File: config.mk
export PLATFORM = asap7
export DESIGN_NAME = multi_channel_fifo_controller
export DESIGN_NICKNAME = d
export VERILOG_FILES = /design/src/rtl/multi_channel_fifo_pkg.sv /design/src/rtl/multi_channel_fifo_controller_pointers.sv /design/src/rtl/multi_channel_fifo_controller.sv
export SDC_FILE = /design/constraint.sdc
export NUM_CORES = 1
export LEC_CHECK = 0
export BUFFER_PORTS_ARGS = -buffer_cell BUFx4_ASAP7_75t_R
export CORE_MARGIN = 1.2
export CORE_UTILIZATION = 30
export CORNER = TC
export CTS_CLUSTER_DIAMETER = 10
export DETAILED_ROUTE_END_ITERATION = 10
export PLACE_DENSITY = 0.6
export SYNTH_ARGS = -nofsm -noshare
export SYNTH_HDL_FRONTEND = slang
export SYNTH_SLANG_ARGS = --single-unit
File: constraint.sdc
# times in ps, capacitances in fF
create_clock -name clock -period 502 [get_ports clock]
set_input_delay 100.4 -clock clock [delete_from_list [all_inputs] [get_ports clock]]
set_output_delay 100.4 -clock clock [all_outputs]
set_load 2 [all_outputs]
File: src/rtl/multi_channel_fifo_pkg.sv
// Shared constants, per-channel status record and slice helper for the
// multi-channel FIFO controller.
package multi_channel_fifo_pkg;

  localparam int DEFAULT_WIDTH    = 8;
  localparam int DEFAULT_DEPTH    = 4;
  localparam int DEFAULT_CHANNELS = 4;

  // Wide enough for any practical per-channel occupancy.
  localparam int STATUS_LEVEL_W = 16;

  typedef struct packed {
    logic                      empty;
    logic                      full;
    logic [STATUS_LEVEL_W-1:0] level;
  } channel_status_t;

  // LSB of channel c inside a flattened level/space bus.
  function automatic int level_lsb(input int channel, input int depth_log2);
    return channel * (depth_log2 + 1);
  endfunction

endpackage

File: src/rtl/multi_channel_fifo_controller_pointers.sv
// Per-channel pointer pair with lap bits, flush load, occupancy and flags.
// Also holds the wrapping counter used for both pointers.
module advanced_wrapping_counter #(
  parameter int RANGE   = 4,
  parameter int LAP_BIT = 1,
  parameter int COUNT_W = $clog2(RANGE)
) (
  input  logic                       clock,
  input  logic                       resetn,
  input  logic                       load_enable,
  input  logic [COUNT_W+LAP_BIT-1:0] load_value,
  input  logic                       increment,
  output logic [COUNT_W+LAP_BIT-1:0] count
);

  localparam int TW = COUNT_W + LAP_BIT;

  logic [TW-1:0] count_q, count_d;

  // Load wins over increment; the local part wraps at RANGE-1 and bumps the lap.
  always_comb begin
    count_d = count_q;
    if (load_enable) begin
      count_d = load_value;
    end else if (increment) begin
      if (count_q[COUNT_W-1:0] == COUNT_W'(RANGE - 1)) begin
        count_d[COUNT_W-1:0]  = '0;
        count_d[TW-1:COUNT_W] = count_q[TW-1:COUNT_W] + LAP_BIT'(1);
      end else begin
        count_d = count_q + TW'(1);
      end
    end
  end

  // Counter state register.
  always_ff @(posedge clock or negedge resetn) begin
    if (!resetn) begin
      count_q <= '0;
    end else begin
      count_q <= count_d;
    end
  end

  assign count = count_q;

endmodule

module fifo_channel_pointers #(
  parameter int DEPTH      = 4,
  parameter int DEPTH_LOG2 = $clog2(DEPTH),
  parameter int LW         = DEPTH_LOG2 + 1
) (
  input  logic                  clock,
  input  logic                  resetn,
  input  logic                  flush,
  input  logic                  write_advance,
  input  logic                  read_advance,
  input  logic [LW-1:0]         lower_threshold_level,
  input  logic [LW-1:0]         upper_threshold_level,
  output logic [DEPTH_LOG2-1:0] write_address,
  output logic [DEPTH_LOG2-1:0] read_address,
  output logic                  empty,
  output logic                  full,
  output logic [LW-1:0]         level,
  output logic                  almost_empty,
  output logic                  almost_full,
  output logic                  half_empty,
  output logic                  half_full,
  output logic                  lower_threshold_status,
  output logic                  upper_threshold_status
);

  logic [LW-1:0] write_pointer, read_pointer;
  logic [LW-1:0] space_w;
  logic          same_lap;

  advanced_wrapping_counter #(.RANGE(DEPTH), .LAP_BIT(1), .COUNT_W(DEPTH_LOG2)) u_write_ptr (
    .clock       (clock),
    .resetn      (resetn),
    .load_enable (1'b0),
    .load_value  ('0),
    .increment   (write_advance),
    .count       (write_pointer)
  );

  // Flush snaps the read pointer onto the write pointer, emptying the queue.
  advanced_wrapping_counter #(.RANGE(DEPTH), .LAP_BIT(1), .COUNT_W(DEPTH_LOG2)) u_read_ptr (
    .clock       (clock),
    .resetn      (resetn),
    .load_enable (flush),
    .load_value  (write_pointer),
    .increment   (read_advance),
    .count       (read_pointer)
  );

  assign write_address = write_pointer[DEPTH_LOG2-1:0];
  assign read_address  = read_pointer[DEPTH_LOG2-1:0];
  assign same_lap      = (write_pointer[DEPTH_LOG2] == read_pointer[DEPTH_LOG2]);

  assign empty = (write_address == read_address) && same_lap;
  assign full  = (write_address == read_address) && !same_lap;

  // Occupancy: differing laps mean the write pointer has wrapped past the read pointer.
  always_comb begin
    if (same_lap) begin
      level = LW'(write_address) - LW'(read_address);
    end else begin
      level = LW'(write_address) + LW'(DEPTH) - LW'(read_address);
    end
  end

  assign space_w                = LW'(DEPTH) - level;
  assign almost_empty           = (level == LW'(1));
  assign almost_full            = (space_w == LW'(1));
  assign half_empty             = (level <= LW'(DEPTH / 2));
  assign half_full              = (space_w <= LW'(DEPTH / 2));
  assign lower_threshold_status = (level <= lower_threshold_level);
  assign upper_threshold_status = (level >= upper_threshold_level);

endmodule

File: src/rtl/multi_channel_fifo_controller.sv
// Multi-channel FIFO controller over one shared, statically partitioned
// memory: channel decode, address composition, error pulses, output muxing.
import multi_channel_fifo_pkg::*;

module multi_channel_fifo_controller #(
  parameter int WIDTH         = DEFAULT_WIDTH,
  parameter int DEPTH         = DEFAULT_DEPTH,
  parameter int CHANNELS      = DEFAULT_CHANNELS,
  parameter int DEPTH_LOG2    = $clog2(DEPTH),
  parameter int CHANNELS_LOG2 = $clog2(CHANNELS),
  parameter int ADDRESS_WIDTH = $clog2(CHANNELS * DEPTH)
) (
  input  logic                                clock,
  input  logic                                resetn,
  input  logic [CHANNELS-1:0]                 flush,
  input  logic                                write_enable,
  input  logic [CHANNELS_LOG2-1:0]            write_channel,
  input  logic [WIDTH-1:0]                    write_data,
  input  logic                                read_enable,
  input  logic [CHANNELS_LOG2-1:0]            read_channel,
  output logic [WIDTH-1:0]                    read_data,
  output logic [CHANNELS-1:0]                 empty,
  output logic [CHANNELS-1:0]                 not_empty,
  output logic [CHANNELS-1:0]                 almost_empty,
  output logic [CHANNELS-1:0]                 half_empty,
  output logic [CHANNELS-1:0]                 full,
  output logic [CHANNELS-1:0]                 not_full,
  output logic [CHANNELS-1:0]                 almost_full,
  output logic [CHANNELS-1:0]                 half_full,
  output logic                                write_miss,
  output logic                                read_error,
  output logic [CHANNELS*(DEPTH_LOG2+1)-1:0]  level,
  output logic [CHANNELS*(DEPTH_LOG2+1)-1:0]  space,
  input  logic [DEPTH_LOG2:0]                 lower_threshold_level,
  input  logic [DEPTH_LOG2:0]                 upper_threshold_level,
  output logic [CHANNELS-1:0]                 lower_threshold_status,
  output logic [CHANNELS-1:0]                 upper_threshold_status,
  output logic                                memory_clock,
  output logic                                memory_write_enable,
  output logic [ADDRESS_WIDTH-1:0]            memory_write_address,
  output logic [WIDTH-1:0]                    memory_write_data,
  output logic                                memory_read_enable,
  output logic [ADDRESS_WIDTH-1:0]            memory_read_address,
  input  logic [WIDTH-1:0]                    memory_read_data
);

  localparam int LW     = DEPTH_LOG2 + 1;
  localparam int CH_PAD = 1 << CHANNELS_LOG2;
  localparam logic [CHANNELS_LOG2:0] CH_COUNT = (CHANNELS_LOG2 + 1)'(CHANNELS);

  channel_status_t status [CHANNELS];

  logic [DEPTH_LOG2-1:0] wr_addr [CHANNELS];
  logic [DEPTH_LOG2-1:0] rd_addr [CHANNELS];
  logic [DEPTH_LOG2-1:0] wr_addr_sel, rd_addr_sel;

  // Padded to a power of two so any channel index selects a defined bit.
  logic [CH_PAD-1:0] empty_pad, full_pad, flush_pad;

  logic wr_valid, rd_valid, do_write, do_read;
  logic write_miss_q, write_miss_d, read_error_q, read_error_d;

  assign empty_pad = CH_PAD'(empty);
  assign full_pad  = CH_PAD'(full);
  assign flush_pad = CH_PAD'(flush);

  assign wr_valid = ({1'b0, write_channel} < CH_COUNT);
  assign rd_valid = ({1'b0, read_channel} < CH_COUNT);

  assign do_write = write_enable && wr_valid && !full_pad[write_channel] && !flush_pad[write_channel];
  assign do_read  = read_enable && rd_valid && !empty_pad[read_channel] && !flush_pad[read_channel];

  for (genvar c = 0; c < CHANNELS; c++) begin : g_channel
    logic          ch_empty, ch_full;
    logic [LW-1:0] ch_level;

    fifo_channel_pointers #(.DEPTH(DEPTH), .DEPTH_LOG2(DEPTH_LOG2)) u_pointers (
      .clock                  (clock),
      .resetn                 (resetn),
      .flush                  (flush[c]),
      .write_advance          (do_write && (write_channel == CHANNELS_LOG2'(c))),
      .read_advance           (do_read && (read_channel == CHANNELS_LOG2'(c))),
      .lower_threshold_level  (lower_threshold_level),
      .upper_threshold_level  (upper_threshold_level),
      .write_address          (wr_addr[c]),
      .read_address           (rd_addr[c]),
      .empty                  (ch_empty),
      .full                   (ch_full),
      .level                  (ch_level),
      .almost_empty           (almost_empty[c]),
      .almost_full            (almost_full[c]),
      .half_empty             (half_empty[c]),
      .half_full              (half_full[c]),
      .lower_threshold_status (lower_threshold_status[c]),
      .upper_threshold_status (upper_threshold_status[c])
    );

    assign status[c] = {ch_empty, ch_full, STATUS_LEVEL_W'(ch_level)};

    assign empty[c]     = status[c].empty;
    assign not_empty[c] = !status[c].empty;
    assign full[c]      = status[c].full;
    assign not_full[c]  = !status[c].full;
    assign level[level_lsb(c, DEPTH_LOG2) +: LW] = status[c].level[LW-1:0];
    assign space[level_lsb(c, DEPTH_LOG2) +: LW] = LW'(STATUS_LEVEL_W'(DEPTH) - status[c].level);
  end

  // Pick the local pointer addresses of the addressed write and read channels.
  always_comb begin
    wr_addr_sel = '0;
    rd_addr_sel = '0;
    for (int c = 0; c < CHANNELS; c++) begin
      if (write_channel == CHANNELS_LOG2'(c)) wr_addr_sel = wr_addr[c];
      if (read_channel == CHANNELS_LOG2'(c))  rd_addr_sel = rd_addr[c];
    end
  end

  assign memory_clock         = clock;
  assign memory_write_enable  = do_write;
  assign memory_write_address = ADDRESS_WIDTH'(write_channel) * ADDRESS_WIDTH'(DEPTH)
                              + ADDRESS_WIDTH'(wr_addr_sel);
  assign memory_write_data    = write_data;
  assign memory_read_enable   = rd_valid && !empty_pad[read_channel];
  assign memory_read_address  = ADDRESS_WIDTH'(read_channel) * ADDRESS_WIDTH'(DEPTH)
                              + ADDRESS_WIDTH'(rd_addr_sel);
  assign read_data            = memory_read_data;

  // Rejections are reported only when the channel is not being flushed.
  always_comb begin
    write_miss_d = write_enable &&
                   (!wr_valid || (full_pad[write_channel] && !flush_pad[write_channel]));
    read_error_d = read_enable &&
                   (!rd_valid || (empty_pad[read_channel] && !flush_pad[read_channel]));
  end

  // One-cycle error pulses registered from this cycle's request.
  always_ff @(posedge clock or negedge resetn) begin
    if (!resetn) begin
      write_miss_q <= 1'b0;
      read_error_q <= 1'b0;
    end else begin
      write_miss_q <= write_miss_d;
      read_error_q <= read_error_d;
    end
  end

  assign write_miss = write_miss_q;
  assign read_error = read_error_q;

endmodule

==> flow_summary.yaml, run 1 <==
drt:
  drt_iter0_markers: 58
  drt_wl_total_um: 1022
  drt_first_pass_iters: 4
  vias_per_cell: 6.347
  wire_per_inst_um: 2.004
  m2Wirelength_um: 448
  detail-route-antenna-nets: 0
  route.detailed.drc: 0
  m3_length_um: 439
  m4_length_um: 95
  total_number_of_vias: 3237
clocking:
  cts_resized: 0
  cts_tree: "done"
  cts_buffers: 3
  cts.path.max_buffers: 2
  ctsHtreeMaxLevel: 1
  clk_pin_slew_worst_paths_ps: 30
  cts_root_buf: "BUFx4_ASAP7_75t_R"
  hold_fix_buffers_at_cts: 0
  insertion_delay_ps: 56
  cts_setup_buffers: 0
worst_setup_path:
  critical_path.startpoint: "g_channel[2].u_pointers.u_write_ptr.count[0]"
  worst_r2r_startpoint: "g_channel[2].u_pointers.u_write_ptr.count[1]"
  crit_path_capture_type: "primary output"
  worstPathArrival_ps: 384
  worst-setup-path-type: "reg2out"
  critical_path.top_delay_family: "flip-flops"
  worst_ep_required_time_ps: 402
  critPathMaxStageDelay_ps: 91
  worstRegToRegCells: 5
  path_max_fanout: 7
  crit_path_cell_trace: "AND2x2, FAx1, BUFx3, INVx1, OA21x2, OA222x2, AO21x1, BUFx4"
  r2r_setup_slack_ps: 172
  worst_path_max_delay_cell: "DFFASRHQNx1_ASAP7_75t_R"
  critical_path_buf_inv_count: 3
  setup.worst_path.start_class: "flop"
  cp.depth: 8
status:
  run_status: "complete, no violations"
place:
  number_of_port_buffers: 94
  dp_worst_setup_slack_ps: 84.87
  gp_routability_congestion: 0.5675
  dpl.hpwl_um: 848.1
  dpl-instance-area_um2: 51.04
synthesis:
  syn_area_um2: 42.92
  yosys-top-cells-area: "DFFASRHQNx1_ASAP7_75t_R 23%, BUFx2_ASAP7_75t_R 12%, XNOR2x2_ASAP7_75t_R 12%"
  synth-seq-cells: 26
  post-synth-top-count-cell: "BUFx2_ASAP7_75t_R"
  yosysUniqueCellTypes: 37
  part_of_the_yosys_area_used_for_sequential_elements_pct: 22.96
  proportion_of_synthesized_flip_flops_having_asynchronous_set_or_reset_pct: 100.0
  dominantRegCellSynth: "DFFASRHQNx1_ASAP7_75t_R"
  syn-instance-count: 370
  synth_top_area_share_pct: 22.96
  synthDominantAreaCellType: "DFFASRHQNx1_ASAP7_75t_R"
  syn_avg_cell_area_um2: 0.1160
  synth.yosys.warnings: 1
  synthTopCellsByCount: "70 x BUFx2_ASAP7_75t_R, 46 x INVx1_ASAP7_75t_R, 31 x XNOR2x2_ASAP7_75t_R"
timing:
  unrepaired_setup_endpoints_after_global_routing: "false"
  final_hold_viol_count: 0
  setup-tns-final_ps: 0
  slew_of_the_pin_with_the_lowest_slew_margin_ps: 90.60
  timing.final.max_slew_violations: 0
  finalSetupViolations: 0
  clock_skews_ps: 2.698
  finalCritPeriodShare_pct: 96.46
  hold-worst-slack_ps: 47.45
  fmax_mhz: 2065
  final.setup.worst_slack_ps: 17.75
  slew-limit-headroom_pct: 71.69
  finalCriticalPeriod_ps: 484.3
flow_run:
  drv.max_cap_violation_count: 0
die:
  fp-row-count: 43
  dieHeight_um: 14.36
  io_pins: 127
  design.die.area_um2: 206.2
  initial_core_util_pct: 31.12
  design.core.area_um2: 137.9
  die-width_um: 14.36
global_route:
  grt_max_degree: 27
  grt_remaining_overflow: 0
  wire_length_of_the_first_global_routing_pass_um: 1564
  globalRouteTotalUtil_pct: 5.917
  first_global_vias: 2876
cells_and_area:
  final_cell_area_um2: 51.55
  antenna-diode-count: 0
  layout.filler_cells: 720
  final_layout_size_suffix_gt1_share_pct: 48.58
  syn_to_final_growth_pct: 20.11
  finish.net_count: 463
min_path:
  hp-class: "in2async"
cell families (layout without fill, tap and decap cells):
family          count (synthesis)  in the layout  share of synthesized area, %
buf+inv                       123            152                         17.87
simple gates                  100            100                         21.64
compound gates                 67             67                         17.63
xor+xnor                       42             42                         15.76
flops                          26             26                         22.96
fa+ha+maj                      11             11                         4.042
other cells                     1             26                        0.1019
worst reg2reg max path, stage by stage (launching register included):
cell	delay (ps)
DFFASRHQNx1_ASAP7_75t_R	98
XNOR2x2_ASAP7_75t_R	59
AND3x2_ASAP7_75t_R	26
OR5x1_ASAP7_75t_R	59
OR3x1_ASAP7_75t_R	39
XOR2x2_ASAP7_75t_R	36
layout make-up:
type	instances	area (µm²)	area share [%]
Multi-Input combinational cell	220	25.35	49.18
Sequential cell	26	9.856	19.12
Timing Repair Buffer	97	9.842	19.09
Tap cell	86	2.508	4.864
Inverter	50	2.245	4.355
Tie cell	26	1.137	2.206
Clock buffer	5	0.6124	1.188
routing by layer:
metal,global-route usage (%),up-vias
M4,2.274,50
M5,1.858,6
M1,-,1222
M3,10.51,179
M2,14.28,1780
M6,0.09066,0
M7,0,-
layout by cell type (no fill, tap or decap), types with 4 or more instances in the layout:
cell and instances:
BUFx4_ASAP7_75t_R 97, INVx1_ASAP7_75t_R 46, XNOR2x2_ASAP7_75t_R 31, DFFASRHQNx1_ASAP7_75t_R 26, TIEHIx1_ASAP7_75t_R 26, AND2x2_ASAP7_75t_R 21, AND3x1_ASAP7_75t_R 20, AO21x1_ASAP7_75t_R 19
OA21x2_ASAP7_75t_R 16, OR3x1_ASAP7_75t_R 15, NAND2x1_ASAP7_75t_R 14, AND4x1_ASAP7_75t_R 10, XOR2x2_ASAP7_75t_R 9, NOR2x1_ASAP7_75t_R 9, OA211x2_ASAP7_75t_R 9, OAI21x1_ASAP7_75t_R 8
MAJx2_ASAP7_75t_R 7, AOI211x1_ASAP7_75t_R 6, AOI21x1_ASAP7_75t_R 5, INVx2_ASAP7_75t_R 4, FAx1_ASAP7_75t_R 4, BUFx3_ASAP7_75t_R 4
registers in the layout, indices dropped and copies added, names as in the netlist:
name                                    cells
g_channel.u_pointers.u_read_ptr.count      12
g_channel.u_pointers.u_write_ptr.count     12
read_error                                  1
write_miss                                  1
stage by stage:
step           util, %  instances
2_1_floorplan        -        395
3_3_place_gp     37.01        506
3_5_place_dp     37.01        506
4_1_cts          37.38        510
5_1_grt          37.38        510
6_report         37.38        510
path summary, 6_finish.rpt:
kind | to
setup / recovery | lower_threshold_status[2]
hold / removal | g_channel[0].u_pointers.u_read_ptr.count[2]
setup reg to reg | g_channel[2].u_pointers.u_write_ptr.count[2]
hold reg to reg | g_channel[2].u_pointers.u_read_ptr.count[2]
max in group asynchronous | g_channel[3].u_pointers.u_read_ptr.count[2]
min in group clock | g_channel[2].u_pointers.u_read_ptr.count[2]
Power of run 1 is not shown: default switching activity piles up to over one toggle a cycle in this logic, so the estimate is an artifact.
==> run 2, diff against run 1 <==
CORE_UTILIZATION = 52   (was 30)
PLACE_DENSITY = 0.9   (was 0.6)
==> flow_summary.yaml, run 2 (same netlist as run 1, synthesis figures left out) <==
place:
  numPlacedInstances: 488
  dpl.hpwl_um: 793.5
  number_of_port_buffers: 94
  gp_routability_congestion: 0.5544
clocking:
  clk_pin_slew_worst_paths_ps: 46
  insertion_delay_ps: 53
  cts_resized: 0
  cts_buffers: 3
  cts.path.max_buffers: 2
  ctsHtreeMaxLevel: 1
  cts_root_buf: "BUFx2_ASAP7_75t_R"
  cts_tree: "done"
  cts_setup_buffers: 0
  hold_fix_buffers_at_cts: 0
drt:
  total_number_of_vias: 3279
  drt_first_pass_iters: 4
  drt_iter0_markers: 117
  route.detailed.drc: 0
  drt_wl_total_um: 946
  detail-route-antenna-nets: 0
  vias_per_cell: 6.665
  wire_per_inst_um: 1.923
cells_and_area:
  sequential_cell_area_um2: 9.856
  layout_common_cells: "95 x BUFx4_ASAP7_75t_R, 46 x INVx1_ASAP7_75t_R, 31 x XNOR2x2_ASAP7_75t_R"
  multi_input_gate_area_um2: 25.35
  antenna-diode-count: 0
  layout.filler_cells: 408
  finish.net_count: 465
  syn_to_final_growth_pct: 18.71
  final_layout_size_suffix_gt1_share_pct: 48.83
  layout_commonest_cell: "BUFx4_ASAP7_75t_R"
  final_cells: 492
timing:
  unrepaired_setup_endpoints_after_global_routing: "false"
  setup-tns-final_ps: 0
  slew_of_the_pin_with_the_lowest_slew_margin_ps: 73.96
  timing.final.max_slew_violations: 0
  fmax_mhz: 2101
  finalSetupViolations: 0
  final_hold_viol_count: 0
  slew-limit-headroom_pct: 76.89
  finalCritPeriodShare_pct: 94.81
  clock_skews_ps: 4.920
  finalCriticalPeriod_ps: 475.9
flow_run:
  drv.max_cap_violation_count: 0
worst_setup_path:
  worstRegToRegCells: 7
  worstPathArrival_ps: 376
  critical_path.startpoint: "g_channel[2].u_pointers.u_read_ptr.count[0]"
  r2r_setup_slack_ps: 177
  worst_r2r_startpoint: "g_channel[2].u_pointers.u_write_ptr.count[0]"
  path_max_fanout: 5
  worst_ep_required_time_ps: 402
  setup.worst_path.start_class: "flop"
  worst-setup-path-type: "reg2out"
  crit_path_capture_type: "primary output"
  critical_path.reg2reg.endpoint: "g_channel[0].u_pointers.u_read_ptr.count[1]"
status:
  run_status: "complete, no violations"
min_path:
  hp-class: "in2async"
global_route:
  wire_length_of_the_first_global_routing_pass_um: 1500
  grt_max_degree: 27
  first_global_vias: 2986
  globalRouteTotalUtil_pct: 8.546
  grt_remaining_overflow: 0
die:
  dieHeight_um: 11.49
  design.core.area_um2: 80.35
  fp-row-count: 33
  io_pins: 127
  design.die.area_um2: 131.9
  die-width_um: 11.49
  initial_core_util_pct: 53.42
## run 2: changes by cell type in the layout (fill, tap and decap cells not counted), sizes merged
| cell | before | now |
|---|---|---|
| BUF | 102 | 104 |
## run 2: routing by layer
layer,global-route usage [%],vias to the layer above,wire length [µm]
M4,2.214,54,118
M6,0.1898,0,0
M5,2.162,8,26
M3,16.26,257,437
M1,-,1225,-
M7,0,-,0
M2,20.87,1735,363
## run 2: worst max-delay path by stage
stage                                 to  slack (ps)  cells past startpoint
5_1_grt        lower_threshold_status[2]          11                      9
3_3_place_gp   lower_threshold_status[2]          99                      9
6_report       lower_threshold_status[2]          26                      9
3_5_place_dp   lower_threshold_status[2]          94                      9
2_1_floorplan  lower_threshold_status[2]          25                      8
4_1_cts        lower_threshold_status[2]          28                      9
## run 2: worst max-delay path, cell delays in order, from the launching register on
cell,delay (ps)
DFFASRHQNx1_ASAP7_75t_R,84
INVx1_ASAP7_75t_R,25
AND2x2_ASAP7_75t_R,27
FAx1_ASAP7_75t_R,38
BUFx3_ASAP7_75t_R,30
INVx1_ASAP7_75t_R,18
OA21x2_ASAP7_75t_R,22
OA222x2_ASAP7_75t_R,31
AO21x1_ASAP7_75t_R,22
BUFx4_ASAP7_75t_R,27
## run 2: final cells by class
class | count | area share (%)
tap | 66 | 3.777
tie | 26 | 2.232
clock buffer | 5 | 0.8298
timing repair buffer | 99 | 19.66
sequential | 26 | 19.34
inverter | 50 | 4.406
multi-input combinational | 220 | 49.76
## run 2: metrics by stage
step / hold WS [ps] / instance area [µm²] / util (%) / setup WS [ps]
2_1_floorplan: 75.12 / 44.02 / - / 25.36
3_3_place_gp: 78.50 / 50.64 / 63.02 / 99.47
3_5_place_dp: 80.23 / 50.64 / 63.02 / 93.70
4_1_cts: 50.24 / 50.96 / 63.42 / 28.02
5_1_grt: 47.40 / 50.96 / 63.42 / 11.27
6_report: 47.68 / 50.96 / 63.42 / 26.08
Power of run 2 is left out for the same reason.
==> run 3, diff against run 2 <==
REMOVE_ABC_BUFFERS = 1   (was unset)
==> flow_summary.yaml, run 3 (same netlist as run 1, synthesis figures left out) <==
die:
  dieHeight_um: 11.49
  die-width_um: 11.49
  initial_core_util_pct: 53.42
  design.die.area_um2: 131.9
  fp-row-count: 33
  design.core.area_um2: 80.35
  io_pins: 127
timing:
  finalCriticalPeriod_ps: 478.8
  setup-tns-final_ps: 0
  clock_skews_ps: 4.777
  finalSetupViolations: 0
  timing.final.max_slew_violations: 0
  final_hold_viol_count: 0
  slew_of_the_pin_with_the_lowest_slew_margin_ps: 90.41
  fmax_mhz: 2089
  unrepaired_setup_endpoints_after_global_routing: "false"
  slew-limit-headroom_pct: 71.75
  finalCritPeriodShare_pct: 95.38
worst_setup_path:
  worstPathArrival_ps: 378
  setup.worst_path.start_class: "flop"
  worst_path_max_delay_cell: "DFFASRHQNx1_ASAP7_75t_R"
  worst-setup-path-type: "reg2out"
  critPathMaxStageDelay_ps: 84
  worst_ep_required_time_ps: 402
  critical_path.top_delay_family: "buffers and inverters"
  critical-path-top-cell-by-count: "INVx1_ASAP7_75t_R"
  worst_r2r_startpoint: "g_channel[2].u_pointers.u_write_ptr.count[1]"
  critical_path.startpoint: "g_channel[2].u_pointers.u_read_ptr.count[0]"
  crit_path_cell_trace: "INVx1, AND2x2, FAx1, BUFx3, INVx1, OA21x2, OA222x2, AO21x1, BUFx4"
  crit_path_capture_type: "primary output"
  critical_path_buf_inv_count: 4
  path_max_fanout: 5
global_route:
  wire_length_of_the_first_global_routing_pass_um: 1501
  grt_remaining_overflow: 0
  grt_max_degree: 27
  globalRouteTotalUtil_pct: 8.602
  first_global_vias: 3046
cells_and_area:
  syn_to_final_growth_pct: 18.44
  layout_commonest_cell: "BUFx4_ASAP7_75t_R"
  antenna-diode-count: 0
  finish.net_count: 464
  final_layout_size_suffix_gt1_share_pct: 48.71
  layout_common_cells: "94 x BUFx4_ASAP7_75t_R, 46 x INVx1_ASAP7_75t_R, 31 x XNOR2x2_ASAP7_75t_R"
clocking:
  cts_buffers: 3
  cts_root_buf: "BUFx2_ASAP7_75t_R"
  clk_pin_slew_worst_paths_ps: 45
  ctsHtreeMaxLevel: 1
  cts_setup_buffers: 0
  insertion_delay_ps: 52
  hold_fix_buffers_at_cts: 0
  cts_tree: "done"
  cts_resized: 0
  cts.path.max_buffers: 2
drt:
  total_number_of_vias: 3254
  route.detailed.drc: 0
  drt_first_pass_iters: 4
  wire_per_inst_um: 1.914
  vias_per_cell: 6.627
  drt_wl_total_um: 940
  detail-route-antenna-nets: 0
  drt_iter0_markers: 108
place:
  dpl.hpwl_um: 791.8
  number_of_port_buffers: 94
  gp_routability_congestion: 0.5750
flow_run:
  drv.max_cap_violation_count: 0
status:
  run_status: "complete, no violations"
min_path:
  hp-class: "in2async"
==> run 3: cell count changes in the layout (fill, tap and decap cells not counted), sizes merged <==
cell	change
BUF	-1
==> run 3: cell type report <==
type                    count  area [µm²]
multi-input cells         220       25.35
fillers                   414       29.51
well taps                  66       1.925
inverters                  50       2.245
repair buffers             98       9.929
clock buffers               5      0.3937
flip-flops and latches     26       9.856
tie cells                  26       1.137
==> run 3: worst paths after layout <==
check	end	slack, ps	cells past startpoint
max in group asynchronous	g_channel[3].u_pointers.u_write_ptr.count[1]	428	1
min reg2reg	g_channel[2].u_pointers.u_read_ptr.count[2]	78	1
min	g_channel[0].u_pointers.u_read_ptr.count[2]	50	1
max	lower_threshold_status[2]	23	9
min in group clock	g_channel[2].u_pointers.u_read_ptr.count[1]	67	2
max reg2reg	g_channel[2].u_pointers.u_write_ptr.count[2]	173	5
==> run 3: metrics by stage <==
step / hold WS [ps] / area, µm² / setup slack [ps] / util [%] / cells
after floorplan: 75.12 / 38.59 / 38.13 / - / 322
after global placement: 78.36 / 50.55 / 96.38 / 62.91 / 487
after detailed placement: 80.56 / 50.55 / 89.89 / 62.91 / 487
after CTS: 50.06 / 50.84 / 24.00 / 63.27 / 491
after global routing: 47.28 / 50.84 / 5.966 / 63.27 / 491
final: 49.69 / 50.84 / 23.21 / 63.27 / 491
==> run 3: routing by layer <==
| layer | track usage, % | wire, µm | vias to the layer above |
|---|---|---|---|
| M6 | 0.8068 | 10 | 0 |
| M3 | 15.67 | 407 | 272 |
| M2 | 20.79 | 351 | 1699 |
| M1 | - | - | 1223 |
| M7 | 0 | 0 | - |
| M4 | 3.082 | 132 | 46 |
| M5 | 2.069 | 36 | 14 |
Power of run 3 is left out for the same reason.
